The PDK used here is ASAP7 with modified .lib files: the timing, capacitance and power values were changed, while the .lef, .gds and wire RC files are unchanged. All results below are for the modified .lib, and differ from what the original PDK gives.

--- src/rtl/atm_account_arbiter_if.sv ---
// Terminal-facing transaction bus of the ATM account arbiter.
// The master is the terminal side and the slave is the arbiter.
interface atm_account_arbiter_if #(
  parameter int unsigned WIDTH = 16
);
  logic [1:0]       req;
  logic [1:0]       op0;
  logic [WIDTH-1:0] amt0;
  logic [1:0]       op1;
  logic [WIDTH-1:0] amt1;
  logic [1:0]       ack;
  logic [1:0]       status;
  logic [WIDTH-1:0] rd_balance;
  logic [WIDTH-1:0] balance;
  logic             busy;

  modport master (
    output req, op0, amt0, op1, amt1,
    input  ack, status, rd_balance, balance, busy
  );

  modport slave (
    input  req, op0, amt0, op1, amt1,
    output ack, status, rd_balance, balance, busy
  );
endinterface

--- src/rtl/atm_account_arbiter.sv ---
// Round-robin arbiter that runs inquiry/withdraw/deposit transactions from
// two ATM terminals against one shared balance, with a four-phase req/ack.
module atm_account_arbiter #(
  parameter int unsigned      WIDTH        = 16,
  parameter logic [WIDTH-1:0] INIT_BALANCE = WIDTH'(16'h2710),
  parameter logic [WIDTH-1:0] WD_LIMIT     = WIDTH'(16'h1388)
) (
  input logic                  clk,
  input logic                  reset,
  atm_account_arbiter_if.slave bus
);

  localparam logic [1:0] OP_INQ = 2'b00;
  localparam logic [1:0] OP_WD  = 2'b01;
  localparam logic [1:0] OP_DEP = 2'b10;

  localparam logic [1:0] ST_OK     = 2'b00;
  localparam logic [1:0] ST_INSUFF = 2'b01;
  localparam logic [1:0] ST_LIMIT  = 2'b10;
  localparam logic [1:0] ST_BADOP  = 2'b11;

  typedef enum logic [1:0] {
    IDLE     = 2'b00,
    EXEC     = 2'b01,
    WAIT_REL = 2'b10
  } state_t;

  state_t           state, state_next;
  logic             grant, grant_next;
  logic             last_grant, last_grant_next;
  logic [1:0]       op_q, op_next;
  logic [WIDTH-1:0] amt_q, amt_next;
  logic [WIDTH-1:0] balance_q, balance_next;
  logic [1:0]       ack_q, ack_next;
  logic [1:0]       status_q, status_next;
  logic [WIDTH-1:0] rd_balance_q, rd_balance_next;
  logic             busy_q, busy_next;
  logic [WIDTH:0]   sum;
  logic             g;

  // State and datapath registers; reset aborts any in-flight transaction.
  always_ff @(posedge clk) begin
    if (!reset) begin
      state        <= IDLE;
      grant        <= 1'b0;
      last_grant   <= 1'b1;
      op_q         <= OP_INQ;
      amt_q        <= '0;
      balance_q    <= INIT_BALANCE;
      ack_q        <= 2'b00;
      status_q     <= ST_OK;
      rd_balance_q <= '0;
      busy_q       <= 1'b0;
    end else begin
      state        <= state_next;
      grant        <= grant_next;
      last_grant   <= last_grant_next;
      op_q         <= op_next;
      amt_q        <= amt_next;
      balance_q    <= balance_next;
      ack_q        <= ack_next;
      status_q     <= status_next;
      rd_balance_q <= rd_balance_next;
      busy_q       <= busy_next;
    end
  end

  // Next-state, arbitration and transaction evaluation.
  always_comb begin
    state_next      = state;
    grant_next      = grant;
    last_grant_next = last_grant;
    op_next         = op_q;
    amt_next        = amt_q;
    balance_next    = balance_q;
    ack_next        = ack_q;
    status_next     = status_q;
    rd_balance_next = rd_balance_q;
    sum             = {1'b0, balance_q} + {1'b0, amt_q};
    g               = (bus.req == 2'b11) ? ~last_grant : bus.req[1];

    unique case (state)
      IDLE: begin
        if (|bus.req) begin
          grant_next      = g;
          last_grant_next = g;
          op_next         = g ? bus.op1 : bus.op0;
          amt_next        = g ? bus.amt1 : bus.amt0;
          state_next      = EXEC;
        end
      end
      EXEC: begin
        unique case (op_q)
          OP_INQ: status_next = ST_OK;
          OP_WD: begin
            if (amt_q > WD_LIMIT) begin
              status_next = ST_LIMIT;
            end else if (amt_q > balance_q) begin
              status_next = ST_INSUFF;
            end else begin
              balance_next = balance_q - amt_q;
              status_next  = ST_OK;
            end
          end
          OP_DEP: begin
            // Carry out of the widened sum means the balance would wrap.
            if (sum[WIDTH]) begin
              status_next = ST_LIMIT;
            end else begin
              balance_next = sum[WIDTH-1:0];
              status_next  = ST_OK;
            end
          end
          default: status_next = ST_BADOP;
        endcase
        rd_balance_next  = balance_next;
        ack_next         = 2'b00;
        ack_next[grant]  = 1'b1;
        state_next       = WAIT_REL;
      end
      WAIT_REL: begin
        if (!bus.req[grant]) begin
          ack_next   = 2'b00;
          state_next = IDLE;
        end
      end
      default: begin
        ack_next   = 2'b00;
        state_next = IDLE;
      end
    endcase

    busy_next = (state_next != IDLE);
  end

  assign bus.ack        = ack_q;
  assign bus.status     = status_q;
  assign bus.rd_balance = rd_balance_q;
  assign bus.balance    = balance_q;
  assign bus.busy       = busy_q;

endmodule

--- src/flat_wrapper.sv ---
// flat-port wrapper written by rule: the top's interface ports become plain ports
module atm_account_arbiter_flat 
#(
  parameter int unsigned      WIDTH        = 16,
  parameter logic [WIDTH-1:0] INIT_BALANCE = WIDTH'(16'h2710),
  parameter logic [WIDTH-1:0] WD_LIMIT     = WIDTH'(16'h1388)
)
  (clk, reset, bus_req, bus_op0, bus_amt0, bus_op1, bus_amt1, bus_ack, bus_status, bus_rd_balance, bus_balance, bus_busy);
  atm_account_arbiter_if #(.WIDTH(WIDTH)) bus_i ();
  input logic clk;
  input logic reset;
  input wire logic [$bits(bus_i.req)-1:0] bus_req;
  input wire logic [$bits(bus_i.op0)-1:0] bus_op0;
  input wire logic [$bits(bus_i.amt0)-1:0] bus_amt0;
  input wire logic [$bits(bus_i.op1)-1:0] bus_op1;
  input wire logic [$bits(bus_i.amt1)-1:0] bus_amt1;
  output wire logic [$bits(bus_i.ack)-1:0] bus_ack;
  output wire logic [$bits(bus_i.status)-1:0] bus_status;
  output wire logic [$bits(bus_i.rd_balance)-1:0] bus_rd_balance;
  output wire logic [$bits(bus_i.balance)-1:0] bus_balance;
  output wire logic [$bits(bus_i.busy)-1:0] bus_busy;
  assign bus_i.req = bus_req;
  assign bus_i.op0 = bus_op0;
  assign bus_i.amt0 = bus_amt0;
  assign bus_i.op1 = bus_op1;
  assign bus_i.amt1 = bus_amt1;
  assign bus_ack = bus_i.ack;
  assign bus_status = bus_i.status;
  assign bus_rd_balance = bus_i.rd_balance;
  assign bus_balance = bus_i.balance;
  assign bus_busy = bus_i.busy;
  atm_account_arbiter #(.WIDTH(WIDTH), .INIT_BALANCE(INIT_BALANCE), .WD_LIMIT(WD_LIMIT)) u_core (.clk(clk), .reset(reset), .bus(bus_i));
endmodule
--- config.mk ---
export PLATFORM = asap7
export DESIGN_NAME = atm_account_arbiter_flat
export DESIGN_NICKNAME = d
export VERILOG_FILES = /design/src/rtl/atm_account_arbiter_if.sv /design/src/rtl/atm_account_arbiter.sv /design/src/flat_wrapper.sv
export SDC_FILE = /design/constraint.sdc
export NUM_CORES = 1
export LEC_CHECK = 0
export ABC_AREA = 1
export BUFFER_PORTS_ARGS = -buffer_cell BUFx4_ASAP7_75t_R
export CAP_MARGIN = 30
export CORE_MARGIN = 1
export CORE_UTILIZATION = 41
export CORNER = TC
export CTS_BUF_LIST = BUFx2_ASAP7_75t_R BUFx4_ASAP7_75t_R BUFx8_ASAP7_75t_R
export CTS_CLUSTER_SIZE = 30
export DETAILED_ROUTE_END_ITERATION = 10
export PLACE_DENSITY_LB_ADDON = 0.25
export SLEW_MARGIN = 20
export SYNTH_ARGS = -nofsm -noshare
export SYNTH_HDL_FRONTEND = slang
export SYNTH_SLANG_ARGS = --single-unit
export TC_NLDM_LIB_FILES = /design/modified/asap7sc7p5t_AO_RVT_TT_nldm_211120.lib /design/modified/asap7sc7p5t_INVBUF_RVT_TT_nldm_220122.lib /design/modified/asap7sc7p5t_OA_RVT_TT_nldm_211120.lib /design/modified/asap7sc7p5t_SIMPLE_RVT_TT_nldm_211120.lib /design/modified/asap7sc7p5t_SEQ_RVT_TT_nldm_220123.lib
--- constraint.sdc ---
# times in ps, capacitances in fF
create_clock -name clk -period 400 [get_ports clk]
set_clock_uncertainty 5 [all_clocks]
set_input_delay 80 -clock clk [delete_from_list [all_inputs] [get_ports clk]]
set_output_delay 80 -clock clk [all_outputs]
set_load 1 [all_outputs]
--- asap7_excerpts/config.mk ---
# From asap7/config.mk (excerpt)
# A value set with ?= is a default, which the design's own settings replace.
export DONT_USE_CELLS          = *x1p*_ASAP7* *xp*_ASAP7*
export DONT_USE_CELLS          += SDF* ICG*
export IO_PLACER_H             ?= M4
export IO_PLACER_V             ?= M5
export MIN_ROUTING_LAYER       ?= M2
export MIN_CLK_ROUTING_LAYER   ?= M4
export MAX_ROUTING_LAYER       ?= M7
--- asap7_excerpts/tech.lef ---
# From asap7/lef/asap7_tech_1x_201209.lef (excerpt)
LAYER M2
  TYPE ROUTING ;
  DIRECTION HORIZONTAL ;
  WIDTH 0.018 ;
  PITCH 0.045 0.036 ;
END M2
LAYER M3
  TYPE ROUTING ;
  DIRECTION VERTICAL ;
  PITCH 0.036 ;
  WIDTH 0.018 ;
END M3
LAYER M4
  TYPE ROUTING ;
  DIRECTION HORIZONTAL ;
  PITCH 0.048 ;
  WIDTH 0.024 ;
END M4
LAYER M5
  TYPE ROUTING ;
  DIRECTION VERTICAL ;
  PITCH 0.048 ;
  WIDTH 0.024 ;
END M5
LAYER M6
  TYPE ROUTING ;
  DIRECTION HORIZONTAL ;
  PITCH 0.064 ;
  WIDTH 0.032 ;
END M6
LAYER M7
  TYPE ROUTING ;
  DIRECTION VERTICAL ;
  PITCH 0.064 ;
  WIDTH 0.032 ;
  TYPE ROUTING ;
  DIRECTION VERTICAL ;
END M7
# From asap7/lef/asap7sc7p5t_28_R_1x_220121a.lef (excerpt)
SITE asap7sc7p5t
  CLASS CORE ;
  SIZE 0.054 BY 0.270 ;
END asap7sc7p5t
--- asap7_excerpts/setRC.tcl ---
# From asap7/setRC.tcl (excerpt)
# kohm/um and fF/um, for estimates until the routed wires are extracted.
set_layer_rc -layer M2 -resistance 4.62311E-02 -capacitance 1.84542E-01
set_layer_rc -layer M3 -resistance 3.63251E-02 -capacitance 1.53955E-01
set_layer_rc -layer M4 -resistance 2.03083E-02 -capacitance 1.89434E-01
set_layer_rc -layer M5 -resistance 1.93005E-02 -capacitance 1.71593E-01
set_layer_rc -layer M6 -resistance 1.18619E-02 -capacitance 1.76146E-01
set_layer_rc -layer M7 -resistance 1.25311E-02 -capacitance 1.47030E-01
set_wire_rc -signal -resistance 3.23151E-02 -capacitance 1.73323E-01
set_wire_rc -clock -resistance 5.13971E-02 -capacitance 1.44549E-01
--- asap7_excerpts/modified/cells.lib ---
/* Modified .lib (not the original ASAP7 values) */
/* An excerpt, not the whole library; the values are the modified ones that the flow read. Cells:
   for some kinds of gate, the type with the most instances after synthesis of the first run. Some
   cells of the worst setup path after layout of the first run are included. Some of that path's
   arcs have their delay table, with only the index points near the path's slews and loads. Of an
   arc's conditions, only those that set its delay on the path are kept. Further tables are
   examples, with their first few index points only. Units and nominal conditions, the same in each
   file, are given once. Everything else is left out. */
/* /design/modified/asap7sc7p5t_AO_RVT_TT_nldm_211120.lib (modified) */
library (asap7sc7p5t_AO_RVT_TT_nldm_211120) {
  delay_model : table_lookup;
  capacitive_load_unit (1,ff);
  leakage_power_unit : "1pW";
  time_unit : "1ps";
  voltage_unit : "1V";
  nom_voltage : 0.7;
  lu_table_template (delay_template_7x7_x1) {
    variable_1 : input_net_transition;
    variable_2 : total_output_net_capacitance;
  }
  power_lut_template (power_template_7x7_x1) {
    variable_1 : input_transition_time;
    variable_2 : total_output_net_capacitance;
  }
  cell (AO21x1_ASAP7_75t_R) {
    area : 0.08748;
    pin (Y) {
      direction : output;
      function : "(A1 * A2) + (B)";
      timing () {
        related_pin : "A1";
        timing_sense : positive_unate;
        timing_type : combinational;
        cell_fall (delay_template_7x7_x1) {
          index_1 ("10, 20");
          index_2 ("0.72, 1.44");
          values ( \
            "20.9568, 23.9681", \
            "24.183, 27.1826" \
          );
        }
      }
    }
    pin (A1) {
      direction : input;
      capacitance : 0.656109;
    }
    pin (A2) {
      direction : input;
      capacitance : 0.672624;
    }
    pin (B) {
      direction : input;
      capacitance : 0.67347;
    }
  }
  cell (AOI21x1_ASAP7_75t_R) {
    area : 0.11664;
    leakage_power () {
      value : 130.768;
    }
    pin (Y) {
      direction : output;
      function : "(!A1 * !B) + (!A2 * !B)";
      internal_power () {
        related_pin : "B";
        when : "(!A1 * !A2)";
        rise_power (power_template_7x7_x1) {
          index_1 ("5, 10, 20");
          index_2 ("0.36, 0.72, 1.44");
          values ( \
            "0.410924, 0.417318, 0.42512", \
            "0.401617, 0.40957, 0.416764", \
            "0.401193, 0.401094, 0.403591" \
          );
        }
      }
    }
    pin (A1) {
      direction : input;
      capacitance : 1.31277;
    }
    pin (A2) {
      direction : input;
      capacitance : 1.13668;
    }
    pin (B) {
      direction : input;
      capacitance : 1.33856;
    }
  }
}
/* /design/modified/asap7sc7p5t_INVBUF_RVT_TT_nldm_220122.lib (modified) */
library (asap7sc7p5t_INVBUF_RVT_TT_nldm_211120) {
  lu_table_template (delay_template_7x7_x1) {
    variable_1 : input_net_transition;
    variable_2 : total_output_net_capacitance;
  }
  cell (BUFx2_ASAP7_75t_R) {
    area : 0.0729;
    leakage_power () {
      value : 192.361;
    }
    pin (Y) {
      direction : output;
      function : "A";
    }
    pin (A) {
      direction : input;
      capacitance : 0.454137;
    }
  }
  cell (BUFx6f_ASAP7_75t_R) {
    area : 0.1458;
    pin (Y) {
      direction : output;
      function : "A";
      timing () {
        related_pin : "A";
        timing_sense : positive_unate;
        timing_type : combinational;
        cell_fall (delay_template_7x7_x1) {
          index_1 ("20, 40, 80");
          index_2 ("2.88, 5.76");
          values ( \
            "21.473, 23.7137", \
            "27.5464, 29.8983", \
            "35.9343, 38.4944" \
          );
        }
      }
    }
    pin (A) {
      direction : input;
      capacitance : 1.02244;
    }
  }
  cell (INVx1_ASAP7_75t_R) {
    area : 0.04374;
    leakage_power () {
      value : 57.2979;
    }
    pin (Y) {
      direction : output;
      function : "!A";
    }
    pin (A) {
      direction : input;
      capacitance : 0.582732;
    }
  }
  cell (INVx5_ASAP7_75t_R) {
    area : 0.10206;
    pin (Y) {
      direction : output;
      function : "!A";
      timing () {
        related_pin : "A";
        timing_sense : negative_unate;
        timing_type : combinational;
        cell_fall (delay_template_7x7_x1) {
          index_1 ("40, 80, 160");
          index_2 ("5.76, 11.52");
          values ( \
            "23.3754, 32.5106", \
            "30.6931, 43.3229", \
            "40.3158, 57.5349" \
          );
        }
      }
    }
    pin (A) {
      direction : input;
      capacitance : 2.73304;
    }
  }
}
/* /design/modified/asap7sc7p5t_OA_RVT_TT_nldm_211120.lib (modified) */
library (asap7sc7p5t_OA_RVT_TT_nldm_211120) {
  lu_table_template (delay_template_7x7_x1) {
    variable_1 : input_net_transition;
    variable_2 : total_output_net_capacitance;
  }
  power_lut_template (power_template_7x7_x1) {
    variable_1 : input_transition_time;
    variable_2 : total_output_net_capacitance;
  }
  cell (OAI21x1_ASAP7_75t_R) {
    area : 0.11664;
    leakage_power () {
      value : 116.271;
    }
    pin (Y) {
      direction : output;
      function : "(!A1 * !A2) + (!B)";
      timing () {
        related_pin : "A2";
        timing_sense : negative_unate;
        timing_type : combinational;
        cell_fall (delay_template_7x7_x1) {
          index_1 ("10, 20, 40, 80");
          index_2 ("0.72, 1.44, 2.88");
          values ( \
            "9.6079, 11.8208, 16.1796", \
            "11.6751, 14.173, 18.745", \
            "14.7652, 17.7827, 23.0743", \
            "18.7979, 22.8361, 29.488" \
          );
        }
      }
      internal_power () {
        related_pin : "B";
        when : "(!A1 * A2)";
        rise_power (power_template_7x7_x1) {
          index_1 ("5, 10, 20");
          index_2 ("0.72, 1.44");
          values ( \
            "0.564427, 0.570489", \
            "0.547986, 0.558965", \
            "0.540841, 0.54405" \
          );
        }
      }
    }
    pin (A1) {
      direction : input;
      capacitance : 1.03453;
    }
    pin (A2) {
      direction : input;
      capacitance : 0.885822;
    }
    pin (B) {
      direction : input;
      capacitance : 1.16314;
    }
  }
}
/* /design/modified/asap7sc7p5t_SIMPLE_RVT_TT_nldm_211120.lib (modified) */
library (asap7sc7p5t_SIMPLE_RVT_TT_nldm_211120) {
  lu_table_template (delay_template_7x7_x1) {
    variable_1 : input_net_transition;
    variable_2 : total_output_net_capacitance;
  }
  cell (AND2x2_ASAP7_75t_R) {
    area : 0.08748;
    leakage_power () {
      value : 167.76;
    }
    pin (Y) {
      direction : output;
      function : "(A * B)";
      timing () {
        related_pin : "A";
        timing_sense : positive_unate;
        timing_type : combinational;
        cell_rise (delay_template_7x7_x1) {
          index_1 ("5, 10, 20");
          index_2 ("1.44, 2.88");
          values ( \
            "25.3119, 29.9793", \
            "26.8897, 31.5431", \
            "29.8968, 34.5422" \
          );
        }
      }
    }
    pin (A) {
      direction : input;
      capacitance : 0.401161;
    }
    pin (B) {
      direction : input;
      capacitance : 0.436847;
    }
  }
  cell (FAx1_ASAP7_75t_R) {
    area : 0.20412;
    pin (CON) {
      direction : output;
      function : "(!A * !B) + (!A * !CI) + (!B * !CI)";
      timing () {
        related_pin : "CI";
        timing_sense : negative_unate;
        timing_type : combinational;
        when : "(!A * B)";
        cell_rise (delay_template_7x7_x1) {
          index_1 ("10, 20, 40, 80");
          index_2 ("1.44, 2.88");
          values ( \
            "25.36, 36.5619", \
            "28.4031, 39.5897", \
            "34.8722, 46.0641", \
            "45.7269, 59.0193" \
          );
        }
      }
    }
    pin (SN) {
      direction : output;
      function : "(A * B * !CI) + (A * !B * CI) + (!A * B * CI) + (!A * !B * !CI)";
    }
    pin (A) {
      direction : input;
      capacitance : 1.6808;
    }
    pin (B) {
      direction : input;
      capacitance : 1.83697;
    }
    pin (CI) {
      direction : input;
      capacitance : 1.3749;
    }
  }
  cell (MAJx2_ASAP7_75t_R) {
    area : 0.13122;
    leakage_power () {
      value : 145.514;
    }
    pin (Y) {
      direction : output;
      function : "(A * B) + (A * C) + (B * C)";
    }
    pin (A) {
      direction : input;
      capacitance : 0.549809;
    }
    pin (B) {
      direction : input;
      capacitance : 1.03749;
    }
    pin (C) {
      direction : input;
      capacitance : 0.882289;
    }
  }
  cell (NAND2x1_ASAP7_75t_R) {
    area : 0.08748;
    leakage_power () {
      value : 106.746;
    }
    pin (Y) {
      direction : output;
      function : "(!A) + (!B)";
      timing () {
        related_pin : "A";
        timing_sense : negative_unate;
        timing_type : combinational;
        cell_rise (delay_template_7x7_x1) {
          index_1 ("5, 10");
          index_2 ("0.72, 1.44");
          values ( \
            "12.245, 15.7427", \
            "14.2691, 17.8817" \
          );
        }
      }
    }
    pin (A) {
      direction : input;
      capacitance : 0.930772;
    }
    pin (B) {
      direction : input;
      capacitance : 0.930911;
    }
  }
  cell (NOR2x1_ASAP7_75t_R) {
    area : 0.08748;
    leakage_power () {
      value : 65.6502;
    }
    pin (Y) {
      direction : output;
      function : "(!A * !B)";
    }
    pin (A) {
      direction : input;
      capacitance : 1.01137;
    }
    pin (B) {
      direction : input;
      capacitance : 1.02735;
    }
  }
  cell (NOR3x1_ASAP7_75t_R) {
    area : 0.16038;
    pin (Y) {
      direction : output;
      function : "(!A * !B * !C)";
      timing () {
        related_pin : "B";
        timing_sense : negative_unate;
        timing_type : combinational;
        cell_fall (delay_template_7x7_x1) {
          index_1 ("20, 40, 80");
          index_2 ("0.72, 1.44");
          values ( \
            "16.2071, 18.9593", \
            "21.5388, 25.0744", \
            "28.8093, 33.8496" \
          );
        }
      }
    }
    pin (A) {
      direction : input;
      capacitance : 1.329;
    }
    pin (B) {
      direction : input;
      capacitance : 1.29099;
    }
    pin (C) {
      direction : input;
      capacitance : 1.24755;
    }
  }
  cell (OR3x1_ASAP7_75t_R) {
    area : 0.08748;
    leakage_power () {
      value : 83.9685;
    }
    pin (Y) {
      direction : output;
      function : "(A) + (B) + (C)";
      timing () {
        related_pin : "A";
        timing_sense : positive_unate;
        timing_type : combinational;
        cell_rise (delay_template_7x7_x1) {
          index_1 ("5, 10");
          index_2 ("0.72, 1.44");
          values ( \
            "14.9013, 18.3288", \
            "16.778, 20.1991" \
          );
        }
      }
    }
    pin (A) {
      direction : input;
      capacitance : 0.603339;
    }
    pin (B) {
      direction : input;
      capacitance : 0.564123;
    }
    pin (C) {
      direction : input;
      capacitance : 0.564415;
    }
  }
  cell (XOR2x2_ASAP7_75t_R) {
    area : 0.16038;
    leakage_power () {
      value : 320.655;
    }
    pin (Y) {
      direction : output;
      function : "(A * !B) + (!A * B)";
      timing () {
        related_pin : "A";
        timing_sense : positive_unate;
        timing_type : combinational;
        when : "!B";
        cell_rise (delay_template_7x7_x1) {
          index_1 ("5, 10");
          index_2 ("1.44, 2.88");
          values ( \
            "29.5646, 34.5786", \
            "31.1128, 36.1234" \
          );
        }
      }
    }
    pin (A) {
      direction : input;
      capacitance : 0.948462;
    }
    pin (B) {
      direction : input;
      capacitance : 1.00119;
    }
  }
}
/* /design/modified/asap7sc7p5t_SEQ_RVT_TT_nldm_220123.lib (modified) */
library (asap7sc7p5t_SEQ_RVT_TT_nldm_220123) {
  lu_table_template (delay_template_7x7) {
    variable_1 : input_net_transition;
    variable_2 : total_output_net_capacitance;
  }
  power_lut_template (passive_power_template_7x1) {
    variable_1 : input_transition_time;
  }
  cell (DFFHQNx1_ASAP7_75t_R) {
    area : 0.2916;
    leakage_power () {
      value : 232.034;
    }
    pin (QN) {
      direction : output;
      function : "IQN";
    }
    pin (CLK) {
      direction : input;
      capacitance : 0.375041;
      internal_power () {
        when : "(!D * !QN)";
        fall_power (passive_power_template_7x1) {
          index_1 ("5, 10");
          values ( \
            "0.918139, 0.912648" \
          );
        }
      }
    }
    pin (D) {
      direction : input;
      capacitance : 0.441469;
    }
    ff (IQN,IQNN) {
      clocked_on : "CLK";
      next_state : "!D";
    }
  }
  cell (DFFHQNx2_ASAP7_75t_R) {
    area : 0.30618;
    pin (QN) {
      direction : output;
      function : "IQN";
      timing () {
        related_pin : "CLK";
        timing_sense : non_unate;
        timing_type : rising_edge;
        cell_rise (delay_template_7x7) {
          index_1 ("20, 40");
          index_2 ("2.88, 5.76, 11.52");
          values ( \
            "68.0448, 77.42, 92.4945", \
            "73.7354, 83.117, 98.1893" \
          );
        }
      }
    }
    pin (CLK) {
      direction : input;
      capacitance : 0.375139;
    }
    pin (D) {
      direction : input;
      capacitance : 0.441633;
    }
    ff (IQN,IQNN) {
      clocked_on : "CLK";
      next_state : "!D";
    }
  }
}
# results with the modified .lib
Word level (Yosys, flattened, before mapping)
Index checks and enable logic that the tools add are counted.
- add/sub/neg operators: 2
- $lt $le $gt $ge: 4
- eq/ne operators: 6
- multiplexer cells: 20
- bitwise logic cells: 2
- reduce and logical (&&, ||, !) cells: 7
- operator list (cell ; count):
    $mux W16 ; 4
    $pmux W16 S2 ; 1
    $pmux W2 S3 ; 3
    $add A16 B16 Y17 ; 1
    $gt A16 B13 Y1 const B ; 1
    $gt A16 B16 Y1 ; 1
    $sub A16 B16 Y16 ; 1
    $mux W2 ; 6
    $eq A2 B2 Y1 const B ; 3
    $mux W1 ; 5
    $eq A2 B1 Y1 const B ; 2
    $logic_not A2 Y1 ; 2
    $reduce_and A2 Y1 ; 2
    $lt A1 B2 Y1 const B ; 1
    $ne A2 B2 Y1 const B ; 1
    $not A1 Y1 ; 2
    $reduce_bool A2 Y1 ; 1
    $reduce_or A2 Y1 ; 1
    $demux W1 S1 ; 1
    $ge A1 B1 Y1 const B ; 1
    $logic_and A1 B1 Y1 ; 1
- bits in registers: 59
- input port bits: 40
- logic and storage cells: 51

Longest topological paths before layout
Gate-level depths: netlist of the first run.
- word-level depth: 5
- mapped depth: 14
- gate-level depth less buffers: 12

Least setup slack after synthesis of the first run
Ideal clock, no wire load.
- path type: reg-to-reg
- from: register u_core.amt_q[1]
- to: register u_core.rd_balance_q[2] (netlist: u_core.bus.rd_balance[2])
- library setup time: 21.6 ps
- data arrival time: 364.5 ps
- required time: 373.4 ps
- path slack: 8.9 ps
- cell stages (with the launch flop): 13
- cell sequence: DFFHQNx1 BUFx2 INVx2 FAx1 NOR3x1 OAI21x1 OAI21x1 AOI21x1 INVx4 BUFx6f AO21x1 AO21x1 AOI21x1
- cells in the longest elaborated chain, start to end: 4
- elaborated cells between the ends (all ways): 8
- those cells by class: add/sub: 2; order compare: 2; mux: 4
- RTL lines (element ; line ; source):
    start: declaration ; atm_account_arbiter.sv:32 ; logic [WIDTH-1:0] amt_q, amt_next;
    start signal: assignment ; atm_account_arbiter.sv:59 ; amt_q <= amt_next;
    $sub A16 B16 Y16 / $gt A16 B16 Y1 (equally long branches) ; atm_account_arbiter.sv:101, atm_account_arbiter.sv:98 ;
    $mux W16 ; atm_account_arbiter.sv:98 ; end else if (amt_q > balance_q) begin
    $mux W16 ; atm_account_arbiter.sv:96 ; if (amt_q > WD_LIMIT) begin
    $pmux W16 S2 * ; atm_account_arbiter.sv:93 ; unique case (op_q)
    end signal: assignment ; atm_account_arbiter.sv:63 ; rd_balance_q <= rd_balance_next;
    end: declaration ; atm_account_arbiter.sv:36 ; logic [WIDTH-1:0] rd_balance_q, rd_balance_next;
Mark *: on every way between the ends. The rest lies on a longest branch, timed or not.
A chain may end at the register's enable or synchronous reset.

Final worst setup path of the first run
- from: register u_core.amt_q[0]
- to: register u_core.rd_balance_q[2] (netlist: u_core.bus.rd_balance[2])
The elaborated chain is that of the path after synthesis.

Use of the excerpt's cells after synthesis of the first run
- instances and area (cell type ; count ; total area (um^2)):
    NOR2x1 ; 78 ; 6.823
    AOI21x1 ; 76 ; 8.865
    AO21x1 ; 76 ; 6.648
    INVx1 ; 76 ; 3.324
    NAND2x1 ; 73 ; 6.386
    OAI21x1 ; 61 ; 7.115
    BUFx2 ; 58 ; 4.228
    DFFHQNx1 ; 48 ; 13.997
    AND2x2 ; 33 ; 2.887
    XOR2x2 ; 26 ; 4.170
    BUFx6f ; 10 ; 1.458
    MAJx2 ; 10 ; 1.312
    OR3x1 ; 8 ; 0.700
    NOR3x1 ; 3 ; 0.481
    FAx1 ; 1 ; 0.204
    other types (18) ; 113 ; 12.597
    total ; 750 ; 81.196

Cell delays on the worst setup path of the routed design of the first run
Loads are pin plus wire capacitance. Wire resistance can move a delay away from a plain table lookup.
- path type: reg-to-reg
- clock arrival at the launching flip-flop: 60.3 ps
- arc by arc (cell type ; arc ; edges ; input wire delay (ps) ; slew at the input (ps) ; output load (fF) ; arc delay (ps) ; arrival at the output (ps)):
    DFFHQNx2 ; CLK -> QN ; rise -> rise ; 0.0 ; 29.8 ; 5.58 ; 79.3 ; 139.6
    NOR2x1 ; B -> Y ; rise -> fall ; 0.7 ; 43.5 ; 3.63 ; 31.0 ; 171.3
    FAx1 ; CI -> CON ; fall -> rise ; 0.6 ; 36.6 ; 1.95 ; 37.7 ; 209.6
    NOR3x1 ; B -> Y ; rise -> fall ; 0.1 ; 54.6 ; 0.95 ; 25.5 ; 235.2
    OAI21x1 ; A2 -> Y ; fall -> rise ; 0.1 ; 26.3 ; 3.19 ; 26.9 ; 262.2
    OAI21x1 ; A2 -> Y ; rise -> fall ; 0.4 ; 38.5 ; 2.05 ; 19.7 ; 282.2
    AOI21x1 ; A1 -> Y ; fall -> rise ; 0.2 ; 23.3 ; 3.99 ; 27.1 ; 309.5
    INVx5 ; A -> Y ; rise -> fall ; 0.3 ; 42.1 ; 10.77 ; 31.3 ; 341.0
    BUFx6f ; A -> Y ; fall -> fall ; 0.8 ; 39.1 ; 4.03 ; 27.9 ; 369.7
    AO21x1 ; A1 -> Y ; fall -> fall ; 1.1 ; 11.5 ; 0.73 ; 21.5 ; 392.3
    AO21x1 ; B -> Y ; fall -> fall ; 0.1 ; 10.1 ; 1.52 ; 25.1 ; 417.5
    AOI21x1 ; A1 -> Y ; fall -> rise ; 0.1 ; 15.5 ; 0.53 ; 11.2 ; 428.8
- data arrival time: 428.9 ps
- required time: 446.3 ps
- path slack: 17.4 ps

# results with the modified .lib
==> impl_metrics.tcl, run 1 <==
set metrics [dict create \
    gr-usage-m4_pct 2.18 \
    vdd_drop_max_mv 2.18 \
    leakagePower_uw 0.0995 \
    r2r_slack_ps 17 \
    critPathTopFamily "compound AO/OA/AOI/OAI gates" \
    synth_top_cell_by_area "DFFHQNx1" \
    fmax_ghz 2.61 \
    grt_pass1_vias 5999 \
    dr_wl_m4_um 187 \
    dr.pass1.iters 4 \
    syn_nets 791 \
    timing.rr.end "u_core.bus.rd_balance[2]$_SDFFE_PN0P_" \
    routedWlPerCell_um 2.03 \
    r2r-start "u_core.amt_q[0]$_SDFFE_PN0P_" \
    cts_tree "built" \
    design.core.area_um2 193 \
    status "complete, no violations" \
    place_congestion 0.607 \
    path_cells "NOR2x1 -> FAx1 -> NOR3x1 -> OAI21x1 -> OAI21x1 -> AOI21x1 -> INVx5 -> BUFx6f -> AO21x1 -> AO21x1 -> AOI21x1" \
    drv_slew 0 \
    vias_per_cell 6.91 \
    path_clk_slew_ps 30 \
    nFillCells 1015 \
    grt.m2_usage_pct 21.4 \
    ctsHoldBuffers 0 \
    drive_above_1_share_pct 38.5 \
    grt.busiest_layer "M2" \
    nets 873 \
    crit_required_ps 446 \
    synth.distinct_cells 33 \
    cp_max_fo 10 \
    grt-ovfl-total 0 \
    syn2layout_area_growth_pct 14.5 \
    yosysMostFrequentCell "NOR2x1" \
    tightest_slew_ps 95.1 \
    final.min_clock_period_ps 383 \
    antennaDiodeCount 0 \
    vias 6460 \
    crit_type "reg2reg" \
    synth_top_area_share_pct 17.2 \
    m3_length_um 892 \
    clockRootBuffer "BUFx4" \
    async_flop_share_pct 0 \
    io_buffers 76 \
    ios 77 \
    m2_length_um 770 \
    crit_buf_inv 2 \
    cts_num_sinks 48 \
    synthCells 750 \
    maxSlewHeadroom_pct 70.3 \
    hold_end "u_core.last_grant$_SDFFE_PN1P_" \
    dp_hpwl_um 1570 \
    start_kind "flip-flop" \
    grt_pass1_wl_um 2980 \
    drt_iter0_drc 142 \
    dieArea_um2 258 \
    ys_seq_elements 48 \
    cts_buffers 5 \
    dpl_cell_area_um2 91.3 \
    grt.total_usage_pct 8.88 \
    hold_viol_final 0 \
    syn_avg_cell_area_um2 0.108 \
    start_util_pct 42.0 \
    ff2ff_path_depth 11 \
    drc 0 \
    ys.flop_type "DFFHQNx1" \
    critical_path.endpoint_type "flip-flop" \
    slowest_stage "DFFHQNx2" \
    grt_max_degree 30 \
    yosys-top-cells-area "DFFHQNx1, AOI21x1, OAI21x1" \
    holdCritStartpoint "u_core.last_grant$_SDFFE_PN1P_" \
    finish.instance_area_um2 93.0 \
    powerDensity_mw_per_mm2 9560 \
    seq_area_frac_synth_pct 17.2 \
    clk_latency_ps 60 \
    yosysWarningCount 1 \
    drt_wl_total_um 1900 \
    min_path_cells 1 \
    drv_cap 0 \
    fin_total_pwr_uw 889 \
    synth_common_cells "NOR2x1, AO21x1, AOI21x1, INVx1, NAND2x1" \
    cts_max_level 2 \
    cp.arrival_ps 429 \
    finalSetupViolations 0 \
    critPathMaxStageDelay_ps 79 \
    syn_area_um2 81.2 \
    die-height_um 16.1 \
    post-route-period-util_pct 95.6 \
    hp-class "reg2reg" \
    die_w_um 16.1 \
    grt_use_m3_pct 17.6 \
    rows 51 \
    postRouteAntennaNets 0 \
    cts.path.max_buffers 2 \
]
## layout by cell type (no fill, tap or decap), types with 3 or more instances in the layout
master	count
NAND3x1	3
BUFx3	81
NOR2x1	78
INVx2	13
NAND2x2	6
INVx1	75
NAND2x1	73
XOR2x2	26
BUFx6f	3
AO21x1	76
OA211x2	20
MAJx2	10
OAI21x1	61
AOI21x1	76
OR3x1	8
INVx3	3
BUFx4	81
DFFHQNx1	46
NOR3x1	3
OA21x2	23
XNOR2x2	13
AND3x1	6
AND2x2	33
## worst register-to-register path, stage by stage (launching register included)
cell	delay, ps
DFFHQNx2	79
NOR2x1	32
FAx1	38
NOR3x1	26
OAI21x1	27
OAI21x1	20
AOI21x1	27
INVx5	32
BUFx6f	29
AO21x1	23
AO21x1	25
AOI21x1	11
## metal layers
layer,vias up,share of wire (%)
M2,3507,41
M6,0,0
M3,355,47
M7,-,0
M1,2551,-
M4,47,9.8
M5,0,2.6
## layout make-up
class                   instances  area, um2  area share (%)
repair buffers                160       15.3            16.4
multi-input cells             527       55.8            59.9
inverters                      90       4.21            4.53
clock inverters                 3      0.248           0.266
clock buffers                   5      0.510           0.549
flip-flops and latches         48       14.0            15.1
well taps                     102       2.97            3.20
## stage by stage
step	hold WS (ps)	TNS [ps]	utilization, %	setup slack (ps)	std cells
finish	47.9	0	48.1	17.4	935
global route	49.7	-0.833	48.1	-0.833	935
CTS	48.1	0	47.6	2.51	927
detailed placement	48.6	0	47.2	5.79	919
global placement	47.6	0	47.2	10.0	919
floorplan	46.1	0	-	8.85	750
## flip-flops by register name, indices dropped and copies added (netlist names)
register               count
u_core.op_q                2
u_core.bus.balance         5
u_core.amt_q              16
u_core.state               2
u_core.last_grant          1
u_core.bus.ack             2
u_core.bus.rd_balance     16
u_core.bus.status          2
u_core.bus.busy            1
u_core.grant               1
## cells by family (layout without fill, tap and decap cells)
kind of cell	Yosys count	in the layout	share of synthesized area, %
AO/OA/AOI/OAI	261	261	34.5
flip-flops	48	48	17.2
AND/OR/NAND/NOR	214	214	24.2
XOR/XNOR	41	41	8.13
buffers and inverters	175	258	14.1
adder cells (fa/ha/maj)	11	11	1.87
## power breakdown
group          internal (uW)  switching (uW)
Clock                   27.6            47.8
Sequential               263            16.7
Combinational            271             263
## how the worst max path moves through the flow
stage,from,to,depth (start not counted),slack (ps)
final,u_core.amt_q[0]$_SDFFE_PN0P_,u_core.bus.rd_balance[2]$_SDFFE_PN0P_,11,17
after global routing,u_core.amt_q[0]$_SDFFE_PN0P_,u_core.bus.rd_balance[13]$_SDFFE_PN0P_,12,-0.8
after CTS,u_core.amt_q[0]$_SDFFE_PN0P_,u_core.bus.rd_balance[15]$_SDFFE_PN0P_,11,3
after detailed placement,u_core.amt_q[0]$_SDFFE_PN0P_,u_core.bus.rd_balance[15]$_SDFFE_PN0P_,11,6
after global placement,u_core.amt_q[0]$_SDFFE_PN0P_,u_core.bus.rd_balance[14]$_SDFFE_PN0P_,11,10
after floorplan,u_core.amt_q[1]$_SDFFE_PN0P_,u_core.bus.rd_balance[2]$_SDFFE_PN0P_,12,9
## what timing repair did
action / 4_1_cts / 5_1_grt
setup endpoints to repair: 0 / 9
hold endpoints to repair: 0 / 0
resized for setup: 0 / 3
setup buffers: 0 / 8
(Power assumes the default switching activity.)
==> run 2, diff against run 1 <==
--- a/config.mk
+++ b/config.mk
@@ -5,7 +5,6 @@
 export SDC_FILE = /design/constraint.sdc
 export NUM_CORES = 1
 export LEC_CHECK = 0
-export ABC_AREA = 1
 export BUFFER_PORTS_ARGS = -buffer_cell BUFx4_ASAP7_75t_R
 export CAP_MARGIN = 30
 export CORE_MARGIN = 1
@@ -15,6 +14,7 @@
 export CTS_CLUSTER_SIZE = 30
 export DETAILED_ROUTE_END_ITERATION = 10
 export PLACE_DENSITY_LB_ADDON = 0.25
+export REMOVE_ABC_BUFFERS = 1
 export SLEW_MARGIN = 20
 export SYNTH_ARGS = -nofsm -noshare
 export SYNTH_HDL_FRONTEND = slang
# results with the modified .lib
==> impl_metrics.tcl, run 2 <==
set metrics [dict create \
    status "complete, but fails checks" \
    violations "negative setup slack" \
    grt_pass1_wl_um 3100 \
    seqPwrFrac_pct 32.8 \
    vias_per_cell 7.31 \
    ios 77 \
    yosysMostFrequentCell "AND2x2" \
    path_cells "BUFx3 -> BUFx6f -> OR2x2 -> AND3x1 -> AO21x1 -> OR4x2 -> OA21x2 -> AND2x4 -> XNOR2x1 -> AO221x1 -> OA211x2" \
    postRouteAntennaNets 0 \
    hp-class "reg2reg" \
    power.switching_uw 247 \
    syn_area_um2 74.9 \
    yosys-top-cells-area "DFFHQNx1, AND2x2, OA211x2" \
    p_int_uw 586 \
    io_buffers 76 \
    finish.instance_area_um2 94.2 \
    drt_wl_total_um 2010 \
    die-height_um 15.5 \
    grt_pass1_vias 6077 \
    crit_required_ps 449 \
    cts_num_sinks 48 \
    design.core.area_um2 178 \
    swShare_pct 29.7 \
    drt_iter0_drc 130 \
    rows 49 \
    synth.distinct_cells 45 \
    dr.pass1.iters 4 \
    grt-ovfl-total 0 \
    fmax_ghz 2.31 \
    hold_viol_final 0 \
    r2r-start "u_core.amt_q[11]$_SDFFE_PN0P_" \
    cp.arrival_ps 482 \
    start_util_pct 42.1 \
    cts.path.max_buffers 2 \
    nFillCells 970 \
    rsz0062_at_grt "true" \
    syn2layout_area_growth_pct 25.7 \
    cts_max_level 2 \
    mostFrequentLayoutCells "BUFx3, BUFx4, AND2x2, INVx1, DFFHQNx1" \
    path_clk_slew_ps 30 \
    highest_layer "M6" \
    dieArea_um2 241 \
    cts_buffers 5 \
    critPathTopFamily "simple AND/OR/NAND/NOR gates" \
    ys.flop_type "DFFHQNx1" \
    drive_above_1_share_pct 62.3 \
    crit_buf_inv 2 \
    dr_wl_m4_um 181 \
    vias 6526 \
    synth_common_cells "AND2x2, BUFx2, INVx1" \
    slowest_stage "DFFHQNx1" \
    async_flop_share_pct 0 \
    ctsHoldBuffers 0 \
    synthCells 644 \
    clockRootBuffer "BUFx4" \
    clk_latency_ps 61 \
    final.min_clock_period_ps 434 \
    critPathMaxStageDelay_ps 62 \
    routedWlPerCell_um 2.25 \
    fin_util_pct 52.9 \
    combPwrFrac_pct 58.3 \
    powerDensity_mw_per_mm2 8850 \
    grt.total_usage_pct 10.1 \
    start_kind "flip-flop" \
    final_common_cell "BUFx3" \
    m2_length_um 764 \
    yosysWarningCount 1 \
    seq_area_frac_synth_pct 18.7 \
    holdCritStartpoint "u_core.bus.status[1]$_SDFFE_PN0P_" \
    drv_cap 0 \
    post-route-period-util_pct 108 \
    startpoint "u_core.amt_q[11]$_SDFFE_PN0P_" \
    nets 835 \
    postLayoutSetupSlackWorst_ps -33.7 \
    syn_avg_cell_area_um2 0.116 \
    m3_length_um 1000 \
    p_clk_share_pct 8.9 \
    grt_max_degree 42 \
    vdd_drop_max_mv 2.49 \
    cts_tree "built" \
    leakagePower_uw 0.118 \
    place_congestion 0.584 \
    dpl_cell_area_um2 89.9 \
    die_w_um 15.5 \
    ys_seq_elements 48 \
    synth_top_cell_by_area "DFFHQNx1" \
    drc 0 \
    cp_max_fo 5 \
    finalSetupViolations 22 \
    dp_hpwl_um 1560 \
    crit_type "reg2reg" \
    tightest_slew_ps 198 \
    critical_path.endpoint_type "flip-flop" \
    drv_slew 0 \
    antennaDiodeCount 0 \
    holdWs_ps 54.6 \
    maxSlewHeadroom_pct 38.0 \
    synth_top_area_share_pct 18.7 \
]
[run 2: path summary, 6_finish.rpt]
kind | endpoint | slack (ps) | cells after the start
max | u_core.bus.rd_balance[2]$_SDFFE_PN0P_ | -34 | 11
min reg2reg | u_core.bus.status[1]$_SDFFE_PN0P_ | 55 | 1
max reg2reg | u_core.bus.rd_balance[2]$_SDFFE_PN0P_ | -34 | 11
min | u_core.bus.status[1]$_SDFFE_PN0P_ | 55 | 1
[run 2: layout make-up]
type	count	area, um2	share of cell area [%]
clock inverter	3	0.248	0.263
tap	98	2.86	3.03
sequential	48	14.0	14.9
clock buffer	5	0.510	0.542
timing repair buffer	232	22.0	23.4
inverter	54	2.45	2.60
multi-input combinational	453	52.1	55.3
[run 2: kinds of logic after synthesis]
kind of cell,count (synthesis),share of synthesized area (%)
AND/OR/NAND/NOR,216,26.2
XOR/XNOR,45,9.81
adder cells (fa/ha/maj),22,3.95
buffers and inverters,144,13.7
AO/OA/AOI/OAI,169,27.7
flip-flops,48,18.7
[run 2: metrics by stage]
| stage | total power, uW | instances | setup TNS [ps] | setup slack (ps) |
|---|---|---|---|---|
| after floorplan | 599 | 554 | -2236 | -126 |
| after global placement | 741 | 866 | -623 | -41.8 |
| after detailed placement | 744 | 866 | -728 | -47.5 |
| after CTS | 826 | 888 | -416 | -29.7 |
| after global routing | 855 | 893 | -638 | -38.5 |
| final | 833 | 893 | -466 | -33.7 |
[run 2: power groups by stage]
stage	logic [uW]	registers (uW)	clock network, uW
6_report	486	273	74.0
5_1_grt	502	274	79.7
4_1_cts	477	273	75.9
3_5_place_dp	461	283	0
3_3_place_gp	458	283	0
2_1_floorplan	304	295	0
[run 2: what timing repair did]
action                     in CTS  in global routing
gates resized for setup        23                  6
pin swaps                      41                 18
setup buffers                  13                  5
gates cloned                    1                  0
setup endpoints to repair      22                 22
[run 2: layer usage]
| metal | GRT usage (%) | vias up |
|---|---|---|
| M5 | 2.82 | 2 |
| M6 | 0 | 0 |
| M1 | - | 2484 |
| M3 | 21.1 | 429 |
| M2 | 22.7 | 3545 |
| M7 | 0 | - |
| M4 | 1.80 | 66 |
==> run 3, diff against run 2 <==
--- a/config.mk
+++ b/config.mk
@@ -13,8 +13,9 @@
 export CTS_BUF_LIST = BUFx2_ASAP7_75t_R BUFx4_ASAP7_75t_R BUFx8_ASAP7_75t_R
 export CTS_CLUSTER_SIZE = 30
 export DETAILED_ROUTE_END_ITERATION = 10
-export PLACE_DENSITY_LB_ADDON = 0.25
+export PLACE_DENSITY_LB_ADDON = 0.15
 export REMOVE_ABC_BUFFERS = 1
+export SKIP_LAST_GASP = 1
 export SLEW_MARGIN = 20
 export SYNTH_ARGS = -nofsm -noshare
 export SYNTH_HDL_FRONTEND = slang
# results with the modified .lib
==> impl_metrics.tcl, run 3 (synthesis gave the netlist of run 2 again) <==
set metrics [dict create \
    status "complete, but fails checks" \
    violations "negative setup slack" \
    post-route-period-util_pct 110 \
    ios 77 \
    cts_max_level 2 \
    fmax_ghz 2.28 \
    clk_latency_ps 60 \
    cp_max_fo 6 \
    m3_length_um 1010 \
    drc 0 \
    postLayoutSetupSlackWorst_ps -38.9 \
    hold_viol_final 0 \
    dp_hpwl_um 1600 \
    slowest_stage "DFFHQNx1" \
    grt_pass1_wl_um 3130 \
    grt-ovfl-total 0 \
    vias_per_cell 7.26 \
    cts_tree "built" \
    routedWlPerCell_um 2.30 \
    die_w_um 15.5 \
    rsz0062_at_grt "true" \
    m2_length_um 787 \
    syn2layout_area_growth_pct 24.0 \
    final_common_cell "BUFx3" \
    place_congestion 0.600 \
    critPathMaxStageDelay_ps 72 \
    grt_max_degree 42 \
    maxSlewHeadroom_pct 55.5 \
    grt_pass1_vias 6051 \
    mostFrequentLayoutCells "BUFx3, BUFx4, AND2x2, INVx1, DFFHQNx1" \
    powerDensity_mw_per_mm2 8890 \
    ctsHoldBuffers 0 \
    drive_above_1_share_pct 61.6 \
    critPathTopFamily "compound AO/OA/AOI/OAI gates" \
    drv_slew 0 \
    die-height_um 15.5 \
    holdWs_ps 56.8 \
    crit_type "reg2reg" \
    vias 6416 \
    dpl_cell_area_um2 89.8 \
    vdd_drop_max_mv 2.04 \
    finalSetupViolations 22 \
    critical_path.endpoint_type "flip-flop" \
    postRouteAntennaNets 0 \
    tns_ps -625 \
    grt.total_usage_pct 10.2 \
    final.min_clock_period_ps 439 \
    crit_required_ps 454 \
    cts_buffers 5 \
    antennaDiodeCount 0 \
    dr_wl_m4_um 168 \
    post-place-ws_ps -54.1 \
    fin_total_pwr_uw 826 \
    cts_num_sinks 48 \
    finish.instance_area_um2 92.9 \
    crit_buf_inv 0 \
    drv_cap 0 \
    path_cells "XNOR2x1 -> OR4x1 -> OA211x2 -> OA211x2 -> OA21x2 -> AND2x4 -> AND3x1 -> OR5x1 -> OA211x2" \
    hp-class "reg2reg" \
    clockRootBuffer "BUFx4" \
    dr.pass1.iters 4 \
    design.core.area_um2 178 \
    crit_top_cell "OA211x2" \
    drt_iter0_drc 150 \
    cp.arrival_ps 493 \
    drt_wl_total_um 2040 \
    cts.path.max_buffers 2 \
    path_clk_slew_ps 28 \
    leakagePower_uw 0.115 \
    dieArea_um2 241 \
    tightest_slew_ps 143 \
    start_kind "flip-flop" \
    io_buffers 76 \
    start_util_pct 42.1 \
    rows 49 \
    nets 826 \
]
==> run 3: repair_timing <==
item	CTS	global route
hold endpoints to repair	0	0
setup buffers	9	4
resized for setup	14	5
endpoints found under the setup margin	22	22
gates cloned	1	0
pin swaps	27	11
==> run 3: routing by layer <==
| layer | track usage, % | vias up | part of all wire, % |
|---|---|---|---|
| M7 | 0 | - | 0 |
| M6 | 0 | 2 | 0 |
| M5 | 2.58 | 2 | 3.2 |
| M3 | 21.4 | 383 | 50 |
| M2 | 23.5 | 3498 | 39 |
| M1 | - | 2465 | - |
| M4 | 1.75 | 66 | 8.2 |
==> run 3: worst register-to-register path: cells and delay by family (launching register included) <==
kind            cells  stage delay, ps
flops               1              72
compound gates      4             160
xor+xnor            1              50
simple gates        4             149
==> run 3: final timing paths <==
path,start,endpoint,slack [ps],depth (start not counted)
worst max-delay path,u_core.amt_q[6]$_SDFFE_PN0P_,u_core.bus.rd_balance[12]$_SDFFE_PN0P_,-39,9
worst min-delay path,u_core.bus.status[1]$_SDFFE_PN0P_,u_core.bus.status[1]$_SDFFE_PN0P_,57,1
worst max register to register,u_core.amt_q[6]$_SDFFE_PN0P_,u_core.bus.rd_balance[12]$_SDFFE_PN0P_,-39,9
worst min register to register,u_core.bus.status[1]$_SDFFE_PN0P_,u_core.bus.status[1]$_SDFFE_PN0P_,57,1
==> run 3: metrics by stage <==
step           utilization [%]  std cells
4_1_cts                   51.8        880
3_5_place_dp              50.5        862
3_3_place_gp              50.5        862
2_1_floorplan                -        554
5_1_grt                   52.2        884
6_report                  52.2        884
==> run 3: where the power goes <==
part,total (uW),internal (uW),switching (uW),leakage (uW)
Combinational,480,292,188,0.103
Sequential,273,261,11.9,0.0109
Clock,73.3,27.6,45.8,0.00116
==> run 3: cell type report <==
cell class | count | area, um2
sequential | 48 | 14.0
inverter | 54 | 2.45
fill | 995 | 85.0
timing repair buffer | 223 | 21.3
clock inverter | 3 | 0.248
clock buffer | 5 | 0.510
tap | 98 | 2.86
multi-input combinational | 453 | 51.5
